### config.mk
export PLATFORM = ihp-sg13g2
export DESIGN_NAME = dp_ram16k_fifo_ctrl
export DESIGN_NICKNAME = d
export VERILOG_FILES = /design/src/rtl/dp_ram16k_fifo_ctrl.sv
export SDC_FILE = /design/constraint.sdc
export NUM_CORES = 1
export LEC_CHECK = 0
export BUFFER_PORTS_ARGS = -buffer_cell sg13g2_buf_2
export CORE_ASPECT_RATIO = 2
export CORE_MARGIN = 30
export CORE_UTILIZATION = 35
export CTS_BUF_LIST = sg13g2_buf_16
export DETAILED_ROUTE_END_ITERATION = 10
export GPL_TIMING_DRIVEN = 1
export PLACE_DENSITY = 0.71
export SLEW_MARGIN = 40
export SYNTH_ARGS = -nofsm -noshare
export SYNTH_HDL_FRONTEND = slang
export SYNTH_SLANG_ARGS = --single-unit
### constraint.sdc
create_clock -name clk -period 1.8 [get_ports clk]
set_input_delay 0.18 -clock clk [delete_from_list [all_inputs] [get_ports clk]]
set_output_delay 0.18 -clock clk [all_outputs]
set_load 0.02 [all_outputs]
### src/rtl/dp_ram16k_fifo_ctrl.sv
// dp_ram16k_fifo_ctrl: FWFT stream FIFO driving one DP_RAM16K in 512x32 mode.
// Define DP_FIFO_ALMOST_EN to add registered almost_full/almost_empty flags.
module dp_ram16k_fifo_ctrl #(
    parameter int DEPTH = 512
`ifdef DP_FIFO_ALMOST_EN
    ,
    parameter int AF_LEVEL = 480,
    parameter int AE_LEVEL = 32
`endif
) (
    input  logic        clk,
    input  logic        rst,
    input  logic        s_valid,
    output logic        s_ready,
    input  logic [31:0] s_data,
    output logic        m_valid,
    input  logic        m_ready,
    output logic [31:0] m_data,
    output logic [9:0]  count,
    output logic        ram_wen,
    output logic [8:0]  ram_waddr,
    output logic [31:0] ram_d_in,
    output logic [31:0] ram_wenb,
    output logic        ram_ren,
    output logic [8:0]  ram_raddr,
`ifdef DP_FIFO_ALMOST_EN
    output logic        almost_full,
    output logic        almost_empty,
`endif
    input  logic [31:0] ram_d_out
);
    logic [8:0] wr_ptr_q, wr_ptr_d, rd_ptr_q, rd_ptr_d;
    logic [9:0] ram_cnt_q, ram_cnt_d, count_q, count_d;
    logic       out_valid_q, out_valid_d;
    logic       push, fetch, pop;
    always_comb begin
        s_ready     = ~rst & (count_q < 10'(DEPTH));
        push        = s_valid & s_ready;
        fetch       = (ram_cnt_q != '0) & (~out_valid_q | m_ready) & ~rst;
        m_valid     = out_valid_q & ~rst;
        pop         = m_valid & m_ready;
        wr_ptr_d    = wr_ptr_q + 9'(push);
        rd_ptr_d    = rd_ptr_q + 9'(fetch);
        ram_cnt_d   = ram_cnt_q + 10'(push) - 10'(fetch);
        // a pop that coincides with a fetch keeps the output register occupied
        out_valid_d = fetch | (out_valid_q & ~pop);
        count_d     = ram_cnt_d + 10'(out_valid_d);
    end
    always_ff @(posedge clk) begin
        if (rst) begin
            wr_ptr_q    <= '0;
            rd_ptr_q    <= '0;
            ram_cnt_q   <= '0;
            out_valid_q <= 1'b0;
            count_q     <= '0;
        end else begin
            wr_ptr_q    <= wr_ptr_d;
            rd_ptr_q    <= rd_ptr_d;
            ram_cnt_q   <= ram_cnt_d;
            out_valid_q <= out_valid_d;
            count_q     <= count_d;
        end
    end
    assign count     = count_q;
    assign m_data    = ram_d_out;
    assign ram_wen   = ~push;
    assign ram_waddr = wr_ptr_q;
    assign ram_d_in  = s_data;
    assign ram_wenb  = 32'hFFFF_FFFF;
    assign ram_ren   = ~fetch;
    assign ram_raddr = rd_ptr_q;
`ifdef DP_FIFO_ALMOST_EN
    logic almost_full_q, almost_full_d, almost_empty_q, almost_empty_d;
    always_comb begin
        almost_full_d  = count_d >= 10'(AF_LEVEL);
        almost_empty_d = count_d <= 10'(AE_LEVEL);
    end
    always_ff @(posedge clk) begin
        if (rst) begin
            almost_full_q  <= 1'b0;
            almost_empty_q <= 1'b1;
        end else begin
            almost_full_q  <= almost_full_d;
            almost_empty_q <= almost_empty_d;
        end
    end
    assign almost_full  = almost_full_q;
    assign almost_empty = almost_empty_q;
`endif
endmodule

After elaboration in Yosys (flattened, before gate mapping):

Index checks and enable logic that the tools add are counted.

* $add $sub $neg: 5
* $lt $le $gt $ge: 1
* bitwise gates (word level): 14
* reductions and logical operators: 1

Operator list (number)
* $add A10 B1 Y10: 2
* $add A9 B1 Y9: 2
* $lt A10 B10 Y1 const B: 1
* $reduce_bool A10 Y1: 1
* $sub A10 B1 Y10: 1
* $and A1 B1 Y1: 7
* $not A1 Y1: 5
* $or A1 B1 Y1: 2

* bits in registers: 39
* logic and storage cells: 26

Depth between registers and ports, before layout:

Gate-level depths: netlist of the first run.

* word-level depth: 7
* mapped depth: 9
* depth with buffers taken out: 7

Least setup slack after synthesis of the first run:

OpenSTA, ideal clock, no wires.

* kind: flip-flop to flip-flop
* start: register ram_cnt_q[2]
* end: register count_q[9], in the netlist count[9]
* setup time: 122 ps
* arrival time: 1281 ps
* setup slack: 397 ps
* cell stages (with the launch flop): 10
* period minus slack after synthesis: 1403 ps
* cells stage by stage: dfrbpq_1 -> buf_8 -> nor4_2 -> and4_1 -> buf_8 -> a221oi_1 -> a221oi_1 -> nand2_2 -> nor3_2 -> mux2_1

* cells in the longest elaborated chain, start to end: 5

RTL lines
* start, declared: line 33 `logic [9:0] ram_cnt_q, ram_cnt_d, count_q, count_d;`
* start signal, assigned: line 59 `ram_cnt_q <= ram_cnt_d;`
* parallel branches: the longest is 4 deep, another holds $add A10 B1 Y10
* $add A10 B1 Y10 *: line 47 `count_d = ram_cnt_d + 10'(out_valid_d);`
* end signal, assigned: line 61 `count_q <= count_d;`
* end, declared: line 33

Mark *: on every way between the ends.
A chain may end at the register's enable or synchronous reset.

Worst setup path in the final report of the first run:

Same ends and word-level chain as after synthesis.

==> metrics.md, run 1 <==
| Metric | Value |
|---|---|
| Core Util, Final | 39.8% |
| Delay-heaviest family, CP | simple AND/OR/NAND/NOR gates |
| Distinct cells, synth | 34 |
| Drt pass-1 iters | 4 |
| Final std cells w/o fill | 342 |
| Crit Path Category | flop to flop |
| Power density cells | 539 mW/mm2 |
| Std-Cell Rows | 42 |
| Post CTS Setup Buffer Count | 0 |
| Commonest non-fill, non-tap cell in the layout | tiehi |
| TritonCTS Buffers | 9 |
| Vias/cell | 5.38 |
| Overall Power | 2.72 mW |
| Initial DRC Count | 75 |
| Cts hold-fix bufs | 0 |
| Largest net degree at the start of global routing | 9 |
| Final hold vios | 0 |
| Fillers | 805 |
| Post-DR wirelength/cell | 25.1 um |
| Post-route DRC violation count | 0 |
| Cell mode on critical path | a221oi_1 |
| Number of max-cap violations | 0 |
| Grt total ovfl | 0 |
| Reg power frac | 48.9% |
| Cell Chain, Critical Path | nor4_2, and4_1, a221oi_1, a221oi_1, nand2_2, nor3_2, mux2_1 |
| Core ar. | 0.0127 mm2 |
| Avg Cell Area, Syn | 14.1 um2 |
| Most frequent cells in the layout | tiehi (71), nor2_1 (40), dfrbpq_1 (39), buf_2 (35), xnor2_1 (18) |
| # setup viols final | 0 |
| Number of diodes | 0 |
| CTS tree | built |
| Die W | 140 um |
| Worst skew pair latency | 0.16 ns |
| Fmax | 644 MHz |
| Root buf cell | buf_16 |
| CP max stage delay | 0.28 ns |
| Least-Margin Pin Slew | 0.365 ns |
| Peak supply drop | 6.36 mV |
| Sw Ratio | 20.7% |
| Area Growth Syn to Fin | 11.4% |
| Max-fanout violation count | 0 |
| Initial antenna violation count | 0 |
| Via count | 1841 |
| Tot GR Track Use | 3.89% |
| Synth warnings | 1 |
| Worst Skew | 0.00606 ns |
| Clock share of power | 36.9% |
| Drt total wl | 8580 um |
| Post-route ant nets | 0 |
| Ys flop type | dfrbpq_1 |
| Crit path setup slack, layout | 0.246 ns |
| Fin Setup TNS | 0 ns |
| RSZ-0062 raised after global routing | false |
| Resize count post-CTS | 0 |
| CP startpoint | ram_cnt_q[2] |
| Slowest CP cell | and4_1 |
| Sw Pwr | 0.562 mW |
| Count of pins over their slew limit | 0 |
| Tmin final | 1.55 ns |
| Via count of the first global-routing pass | 1813 |
| Detail Placement HPWL | 7330 um |
| I/O pins | 196 |
| Internal | 2.15 mW |
| Critical path startpoint category | flop |
| Status | finished, final reports clean |
| Routed wl Metal4 | 531 um |
| Final Cycle Share | 86.3% |
| CP Data Arrival Time | 1.60 ns |
| Min-Delay Startpoint | rst |
| Num Clock Sinks | 39 |
| Final Wtd Congestion | 0.537 |
| H-tree Lvls | 3 |
| Worst path required time | 1.84 ns |
| IO Port Bufs | 35 |
| Synth Register Bits | 39 |
| Clock Tree Buf Depth | 2 |
| # nets final | 411 |
| Start of the worst register-to-register path | ram_cnt_q[2] |
| Metal2 wire length | 4240 um |
| Buf+Inv Stages, Crit Path | 0 |
| Die area | 0.0310 mm2 |
| Syn Inst Count | 321 |
| Seq/Total Area, Yosys | 42.3% |
| Relative slew slack | 85.5% |
| Post-Place Cells | 332 |
| Reg clk slew, reported paths | 0.02 ns |
| Comb power frac | 14.2% |
| Crit. End Element | flop |
| Tap Count | 0 |
| Cell Area, Synth | 0.00452 mm2 |
| Fraction of layout cells with a size suffix above 1 | 14.9% |
| WL Metal3 | 3810 um |
| Die Y-Extent | 221 um |
| Worst-path fanout max | 7 |
| P_leak | 498 nW |
| Worst min path class | input pin to flop |
| First-pass GRT wire length | 12600 um |
| Pre-CTS setup slack | 0.260 ns |
| Initial core utilization | 35.7% |
## cell usage after synthesis (2+ instances only)
master	instances	area [um2]
buf_1	101	733
nor2_1	40	290
dfrbpq_1	39	1910
xnor2_1	18	261
nand2_1	16	116
xor2_1	16	232
nand3_1	10	90.7
and2_1	9	81.6
o21ai_1	9	81.6
nand4_1	8	87.1
inv_1	7	38.1
nor3_1	6	54.4
a21oi_1	4	36.3
and3_1	4	50.8
and4_1	4	58.1
nand2b_1	4	36.3
a221oi_1	3	43.5
nor2b_1	3	27.2
buf_8	2	47.2
mux2_1	2	36.3
nand3b_1	2	25.4
or2_1	2	18.1
## per-stage QoR
stage / instance area [um2] / hold slack [ns]
floorplan: 5030 / 0.345
global placement: 4620 / 0.326
detailed placement: 4620 / 0.326
CTS: 5040 / 0.301
global route: 5040 / 0.310
finish: 5040 / 0.315
## path summary, 6_finish.rpt
check                                     to  slack, ns  cells past startpoint
worst max-delay path                count[9]       0.25                      7
worst min-delay path             out_valid_q       0.32                      3
worst max register to register      count[9]       0.25                      7
worst min register to register  ram_waddr[8]       0.33                      2
## layout make-up
| cell class | instances | area [um2] | area share, % |
|---|---|---|---|
| inverters | 7 | 38.1 | 0.756 |
| repair buffers | 46 | 397 | 7.89 |
| tie cells | 71 | 515 | 10.2 |
| clock buffers | 9 | 408 | 8.11 |
| clock inverters | 1 | 5.44 | 0.108 |
| flip-flops and latches | 39 | 1910 | 37.9 |
| multi-input cells | 169 | 1760 | 35.0 |
## routing by layer
metal	vias to the layer above	track usage, %	part of all wire (%)
Metal1	950	-	-
Metal5	-	0	0
Metal2	793	9.66	49
Metal3	98	5.78	44
Metal4	0	0.652	6.2
## power by group through the flow
stage,Combinational (mW),Sequential [mW],Clock (mW)
floorplan,0.375,1.34,0
global placement,0.382,1.34,0
detailed placement,0.384,1.34,0
CTS,0.385,1.33,1.02
global route,0.431,1.33,1.06
finish,0.385,1.33,1.00
## sequential cells by signal, summed over array words and instances, names as in the netlist
signal,cells
count,10
out_valid_q,1
ram_cnt_q,10
ram_raddr,9
ram_waddr,9
## cells by family (layout without fill, tap and decap cells)
family / count (synthesis) / count (layout) / share of synthesized area [%]
AND/OR/NAND/NOR: 116 / 116 / 23.2
other: 1 / 71 / 0.161
XOR/XNOR: 34 / 34 / 10.9
AO/OA/AOI/OAI: 16 / 16 / 3.57
flip-flops: 39 / 39 / 42.3
buffers and inverters: 112 / 63 / 18.6
multiplexers: 3 / 3 / 1.24
## worst reg2reg max path: stages, from the launching register on
cell	delay (ns)
dfrbpq_1	0.24
nor4_2	0.22
and4_1	0.28
a221oi_1	0.10
a221oi_1	0.19
nand2_2	0.13
nor3_2	0.09
mux2_1	0.17
Note: power is estimated with default switching activity, not from simulation.
==> run 2: changes to the inputs <==
Settings changed: ABC_AREA set to 1, ABC_CLOCK_PERIOD_IN_PS set to 1800.
==> metrics.md, run 2 <==
| Metric | Value |
|---|---|
| Power density cells | 754 mW/mm2 (+40%) |
| Number of max-cap violations | 0 (unchanged) |
| Grt total ovfl | 0 (unchanged) |
| Most frequent cell after synthesis | buf_1 |
| Drt total wl | 10200 um (+19%) |
| Crit Path Category | flop to flop |
| Relative slew slack | 92.0% (+6.6 points) |
| Crit path setup slack, layout | -0.123 ns (-0.369 ns) |
| Num Clock Sinks | 39 (unchanged) |
| Die Y-Extent | 221 um (about the same) |
| Ys flop type | dfrbpq_1 |
| Std-Cell Rows | 42 (unchanged) |
| Count of pins over their slew limit | 0 (unchanged) |
| Distinct cells, synth | 22 (-35%) |
| RSZ-0062 raised after global routing | true |
| Via count | 2136 (+16%) |
| Peak supply drop | 9.00 mV (+42%) |
| Fin area | 0.00552 mm2 (+9.6%) |
| Number of diodes | 0 (unchanged) |
| Synth warnings | 1 (unchanged) |
| CTS tree | built |
| Die area | 0.0310 mm2 (+0.11%) |
| # nets final | 498 (+21%) |
| Share of the synthesized area in the top cell type | 42.2% (-0.068 points) |
| Seq/Total Area, Yosys | 42.2% (-0.068 points) |
| Cts hold-fix bufs | 0 (unchanged) |
| First-pass GRT wire length | 14300 um (+14%) |
| Crit path to | count[9] |
| Routed wl Metal4 | 866 um (+63%) |
| Detail Placement HPWL | 7990 um (+9.1%) |
| Metal2 wire length | 5490 um (+30%) |
| IO Port Bufs | 35 (unchanged) |
| P_leak | 478 nW (-4.0%) |
| Final hold vios | 0 (unchanged) |
| # setup viols final | 4 (+4) |
| Worst skew pair latency | 0.16 ns (about the same) |
| Overall Power | 4.16 mW (+53%) |
| Syn Inst Count | 361 (+12%) |
| H-tree Lvls | 3 (unchanged) |
| Tot GR Track Use | 4.40% (+0.51 points) |
| Final Wtd Congestion | 0.538 (+0.15%) |
| Via count of the first global-routing pass | 2052 (+13%) |
| Critical path startpoint category | flop |
| Initial antenna violation count | 0 (unchanged) |
| Worst path required time | 1.85 ns (about the same) |
| Root buf cell | buf_16 |
| Most common library cells after synthesis | buf_1 (100), nand2_1 (40), dfrbpq_1 (39) |
| Worst-path fanout max | 4 (-3) |
| Failing checks | negative setup slack |
| Worst r2r dst | count[9] |
| Leading area contributor after synthesis | dfrbpq_1 |
| Worst min path class | flop to flop |
| Status | complete, but fails checks |
| Max-fanout violation count | 0 (unchanged) |
| Placed cell areas | 0.00472 mm2 (+2.0%) |
| Synth top area cells | dfrbpq_1 (42%), buf_1 (16%), nand2_1 (6.4%), nor2_1 (5.8%), nor3_1 (5.2%) |
| TritonCTS Buffers | 9 (unchanged) |
| Max layer used | Metal5 |
| Drt pass-1 iters | 4 (unchanged) |
| Pre-CTS setup slack | -0.0839 ns (-0.344 ns) |
| Final Cycle Share | 107% (+20 points) |
| Reg clk slew, reported paths | 0.02 ns (about the same) |
| I/O pins | 196 (unchanged) |
| Synth Register Bits | 39 (unchanged) |
| Tap Count | 0 (unchanged) |
| Crit. End Element | flop |
| Vias/cell | 4.98 (-7.5%) |
| Fraction of layout cells with a size suffix above 1 | 25.4% (+10 points) |
| Start of the worst register-to-register path | ram_cnt_q[1] |
| Cell Area, Synth | 0.00453 mm2 (+0.16%) |
| Avg Cell Area, Syn | 12.5 um2 (-11%) |
| Worst Skew | 0.00428 ns (-0.00178 ns) |
| Fin Hold WS | 0.311 ns (-0.00406 ns) |
| Fmax | 520 MHz (-19%) |
| Die W | 140 um (about the same) |
| Most frequent cells in the layout | tiehi (71), buf_1 (51), buf_2 (36) |
| CP startpoint | ram_cnt_q[1] |
| Commonest non-fill, non-tap cell in the layout | tiehi |
| Register-to-Register Setup Slack | -0.12 ns (-0.37 ns) |
| Core ar. | 0.0127 mm2 (+0.60%) |
| Initial DRC Count | 123 (+64%) |
| Post-route ant nets | 0 (unchanged) |
| Area Growth Syn to Fin | 21.9% |
| Largest net degree at the start of global routing | 9 (unchanged) |
| Post-DR wirelength/cell | 23.7 um (-5.4%) |
| Fillers | 803 (-0.25%) |
| Least-Margin Pin Slew | 0.200 ns (-0.165 ns) |
| Tmin final | 1.92 ns (+0.369 ns) |
| CP Data Arrival Time | 1.97 ns (+0.37 ns) |
| WL Metal3 | 3810 um (about the same) |
| Post-route DRC violation count | 0 (unchanged) |
| Initial core utilization | 35.6% (-0.16 points) |
| R2R depth | 18 (+11) |
| Clock Tree Buf Depth | 2 (unchanged) |
==> run 2: changes by cell type after synthesis, moves of 6 or more <==
cell	previous run	this run
nor3_1	6	26
and2_1	9	2
nand2_2	1	19
inv_1	7	35
xnor2_1	18	3
xor2_1	16	9
nand4_1	8	2
nor2_2	1	7
nand2_1	16	40
==> run 2: timing repair <==
item                                   4_1_cts  5_1_grt
resized for setup                            6       24
setup buffers                               32       15
setup endpoints to repair                    3       12
endpoints found under the hold margin        0        0
pin swaps                                    8       19
==> run 2: kinds of logic after synthesis <==
| logic type | after synthesis | synth area share (%) |
|---|---|---|
| other | 1 | 0.160 |
| buffers and inverters | 139 | 21.1 |
| AO/OA/AOI/OAI | 15 | 3.25 |
| XOR/XNOR | 12 | 3.85 |
| AND/OR/NAND/NOR | 155 | 29.4 |
| flip-flops | 39 | 42.2 |
==> run 2: layout make-up <==
cell class | count | area [um2] | share of cell area, %
clock buffers | 9 | 408 | 7.40
repair buffers | 88 | 720 | 13.1
multi-input cells | 182 | 1700 | 30.9
clock inverters | 1 | 5.44 | 0.0986
tie cells | 71 | 515 | 9.34
inverters | 39 | 243 | 4.41
flip-flops and latches | 39 | 1920 | 34.8
==> run 2: critical path, cell delays in order (launching register included) <==
cell	delay (ns)
dfrbpq_2	0.19
nor2_2	0.08
nand2_2	0.07
nor2b_2	0.06
nand2_2	0.08
nand3_1	0.11
nand2_2	0.07
xnor2_1	0.10
buf_1	0.11
nand2_2	0.09
nor2_2	0.09
nand2_2	0.06
nor2_2	0.09
nor2b_2	0.17
nand2_2	0.09
nor2b_2	0.08
nand3_1	0.14
nor2b_2	0.09
nor2_2	0.05
==> run 2: per-stage QoR <==
step	TNS, ns	util (%)	cells
2_1_floorplan	0	-	431
3_3_place_gp	-0.0866	37.1	378
3_5_place_dp	-0.178	37.1	378
4_1_cts	-0.00965	42.2	419
5_1_grt	-0.922	43.4	429
6_report	-0.266	43.4	429
==> run 2: power by group <==
| group | switching [mW] | internal (mW) |
|---|---|---|
| sequential | 0.0660 | 1.46 |
| clock | 0.289 | 0.727 |
| combinational | 0.968 | 0.652 |
==> run 2: layer usage <==
layer / up-vias / GRT usage (%)
Metal5: - / 0
Metal1: 1118 / -
Metal3: 118 / 5.88
Metal4: 4 / 1.17
Metal2: 896 / 11.3
==> run 2: worst min-delay path by stage <==
stage / from / endpoint / slack, ns / depth (start not counted)
2_1_floorplan: out_valid_q / out_valid_q / 0.34 / 2
3_3_place_gp: ram_raddr[8] / ram_raddr[8] / 0.30 / 2
3_5_place_dp: ram_raddr[8] / ram_raddr[8] / 0.31 / 2
4_1_cts: ram_raddr[8] / ram_raddr[8] / 0.32 / 2
5_1_grt: ram_raddr[5] / ram_raddr[5] / 0.34 / 2
6_report: ram_raddr[8] / ram_raddr[8] / 0.31 / 2
==> run 3: changes to the inputs <==
Settings changed: PLACE_DENSITY 0.71 to 0.78.
==> metrics.md, run 3 (same netlist as run 2, synthesis figures left out) <==
| Metric | Value |
|---|---|
| Post-Place Cells | 377 (-0.26%) |
| Fmax | 529 MHz (+1.7%) |
| Worst r2r dst | count[9] |
| Status | complete, but fails checks |
| Drt pass-1 iters | 4 (unchanged) |
| Critical path startpoint category | flop |
| Initial core utilization | 35.6% (unchanged) |
| Number of diodes | 0 (unchanged) |
| Count of pins over their slew limit | 0 (unchanged) |
| P_leak | 488 nW (+2.1%) |
| Start of the worst register-to-register path | ram_cnt_q[4] |
| First-pass GRT wire length | 14200 um (-1.3%) |
| Grt total ovfl | 0 (unchanged) |
| Via count of the first global-routing pass | 2043 (-0.44%) |
| Die Y-Extent | 221 um (unchanged) |
| Die area | 0.0310 mm2 (unchanged) |
| Worst Skew | 0.00278 ns (-0.00149 ns) |
| Least-Margin Pin Slew | 0.205 ns (+0.00450 ns) |
| Reg clk slew, reported paths | 0.02 ns (about the same) |
| Worst min path class | flop to flop |
| Final Cycle Share | 105% (-1.8 points) |
| Final std cells w/o fill | 416 (-3.0%) |
| I/O pins | 196 (unchanged) |
| R2R depth | 22 (+4) |
| Delay-heaviest family, CP | buffers and inverters |
| TritonCTS Buffers | 9 (unchanged) |
| Initial DRC Count | 138 (+12%) |
| Crit path setup slack, layout | -0.0905 ns (+0.0324 ns) |
| Cell mode on critical path | buf_1 |
| Crit Path Category | flop to flop |
| Fraction of layout cells with a size suffix above 1 | 22.4% (-3.1 points) |
| Most frequent cells in the layout | tiehi (71), nand2_1 (39), buf_1 (39), nor2_1 (35), buf_2 (35) |
| Final hold vios | 0 (unchanged) |
| CP startpoint | ram_cnt_q[4] |
| Vias/cell | 5.20 (+4.5%) |
| Drt total wl | 9980 um (-1.9%) |
| Std-Cell Rows | 42 (unchanged) |
| Peak supply drop | 4.04 mV (-55%) |
| Tmin final | 1.89 ns (-0.0324 ns) |
| CP Data Arrival Time | 1.93 ns (-0.04 ns) |
| CTS tree | built |
| Largest net degree at the start of global routing | 9 (unchanged) |
| Initial antenna violation count | 0 (unchanged) |
| Crit path to | count[9] |
| H-tree Lvls | 3 (unchanged) |
| Commonest non-fill, non-tap cell in the layout | tiehi |
| Via count | 2165 (+1.4%) |
| Crit. End Element | flop |
| Post-route ant nets | 0 (unchanged) |
| # setup viols final | 4 (unchanged) |
| # nets final | 485 (-2.6%) |
| Relative slew slack | 91.8% (-0.18 points) |
| Fin Setup TNS | -0.153 ns (+0.113 ns) |
| Min-Delay Path Depth | 2 (unchanged) |
| Failing checks | negative setup slack |
| Die W | 140 um (unchanged) |
| Number of max-cap violations | 0 (unchanged) |
| Post-route DRC violation count | 0 (unchanged) |
| Worst skew pair latency | 0.16 ns (about the same) |
| Buf+Inv Stages, Crit Path | 14 (+13) |
| Num Clock Sinks | 39 (unchanged) |
| Final Wtd Congestion | 0.545 (+1.3%) |
| Slowest CP cell | dfrbpq_2 |
| Cell Chain, Critical Path | inv_4, nand2_2, nor2_2, buf_1, buf_1, buf_1, buf_1, buf_1, buf_1, buf_1, buf_1, buf_1, buf_1, buf_1, buf_1, buf_1, nor2_1, a21oi_1, xnor2_1, nand2_1, nor2b_2, nor2_1 |
| IO Port Bufs | 35 (unchanged) |
| Tot GR Track Use | 4.28% (-0.11 points) |
| Worst path required time | 1.84 ns (about the same) |
| Fillers | 793 (-1.2%) |
| Root buf cell | buf_16 |
| CP max stage delay | 0.20 ns (about the same) |
| Area Growth Syn to Fin | 18.5% |
| Power density cells | 754 mW/mm2 (-0.11%) |
| Tap Count | 0 (unchanged) |
| Clock Tree Buf Depth | 2 (unchanged) |
| RSZ-0062 raised after global routing | true |
| Post-DR wirelength/cell | 24.0 um (+1.2%) |
| Worst-path fanout max | 3 (-1) |
| WP depth | 22 (+4) |
| Max-fanout violation count | 0 (unchanged) |
| Detail Placement HPWL | 7930 um (-0.80%) |
| Core ar. | 0.0127 mm2 (unchanged) |
| Pre-CTS setup slack | -0.00120 ns (+0.0827 ns) |
| Register-to-Register Setup Slack | -0.09 ns (+0.03 ns) |
## run 3: changes by cell type in the layout (fill, tap and decap cells not counted), moves of 3 or more
cell	previous run	this run
buf_1	51	39
inv_1	29	32
inv_2	8	5
nand2_1	32	39
nand2_2	27	20
nor2_1	32	35
nor2_2	11	8
## run 3: what timing repair did
item / in CTS / in global routing
hold buffers: 0 / 0
endpoints found under the setup margin: 1 / 9
resized for setup: 0 / 12
pin swaps: 0 / 13
setup buffers: 1 / 28
gates cloned: 0 / 0
## run 3: where the power goes
part / total (mW) / internal (mW) / switching [mW]
combinational: 1.50 / 0.575 / 0.925
clock: 1.01 / 0.726 / 0.284
sequential: 1.53 / 1.46 / 0.0717
total: 4.04 / 2.76 / 1.28
## run 3: how the worst min path moves through the flow
stage / end / startpoint / slack (ns)
2_1_floorplan: out_valid_q / out_valid_q / 0.34
3_3_place_gp: ram_raddr[8] / ram_raddr[8] / 0.30
3_5_place_dp: ram_raddr[8] / ram_raddr[8] / 0.32
4_1_cts: ram_raddr[8] / ram_raddr[8] / 0.33
5_1_grt: ram_waddr[1] / ram_waddr[1] / 0.35
6_report: ram_raddr[8] / ram_raddr[8] / 0.32
## run 3: cell type report
type	instances	area [um2]	share of cell area (%)
inverter	39	238	4.43
clock inverter	1	5.44	0.101
tie	71	515	9.60
sequential	39	1920	35.8
multi-input combinational	182	1660	31.0
clock buffer	9	408	7.61
timing repair buffer	75	615	11.5
## run 3: routing by layer
| layer | share of wire [%] | vias up | track usage (%) | wire length, um |
|---|---|---|---|---|
| Metal1 | - | 1088 | - | - |
| Metal2 | 48 | 906 | 10.6 | 4780 |
| Metal3 | 40 | 171 | 6.15 | 4020 |
| Metal4 | 12 | 0 | 1.02 | 1190 |
| Metal5 | 0 | - | 0 | 0 |
## run 3: per-stage QoR
step	util (%)	total power, mW	hold WS (ns)	area, um2
2_1_floorplan	-	2.59	0.338	5040
3_3_place_gp	37.0	2.81	0.305	4710
3_5_place_dp	37.0	2.85	0.319	4710
4_1_cts	40.4	3.89	0.326	5140
5_1_grt	42.2	4.27	0.346	5370
6_report	42.2	4.04	0.323	5370
## run 3: tightest hold or removal path: cells and delay by family, from the launching register on
kind             cells  cell delay, ns
and+or+nand+nor      2            0.11
DFF                  1            0.18
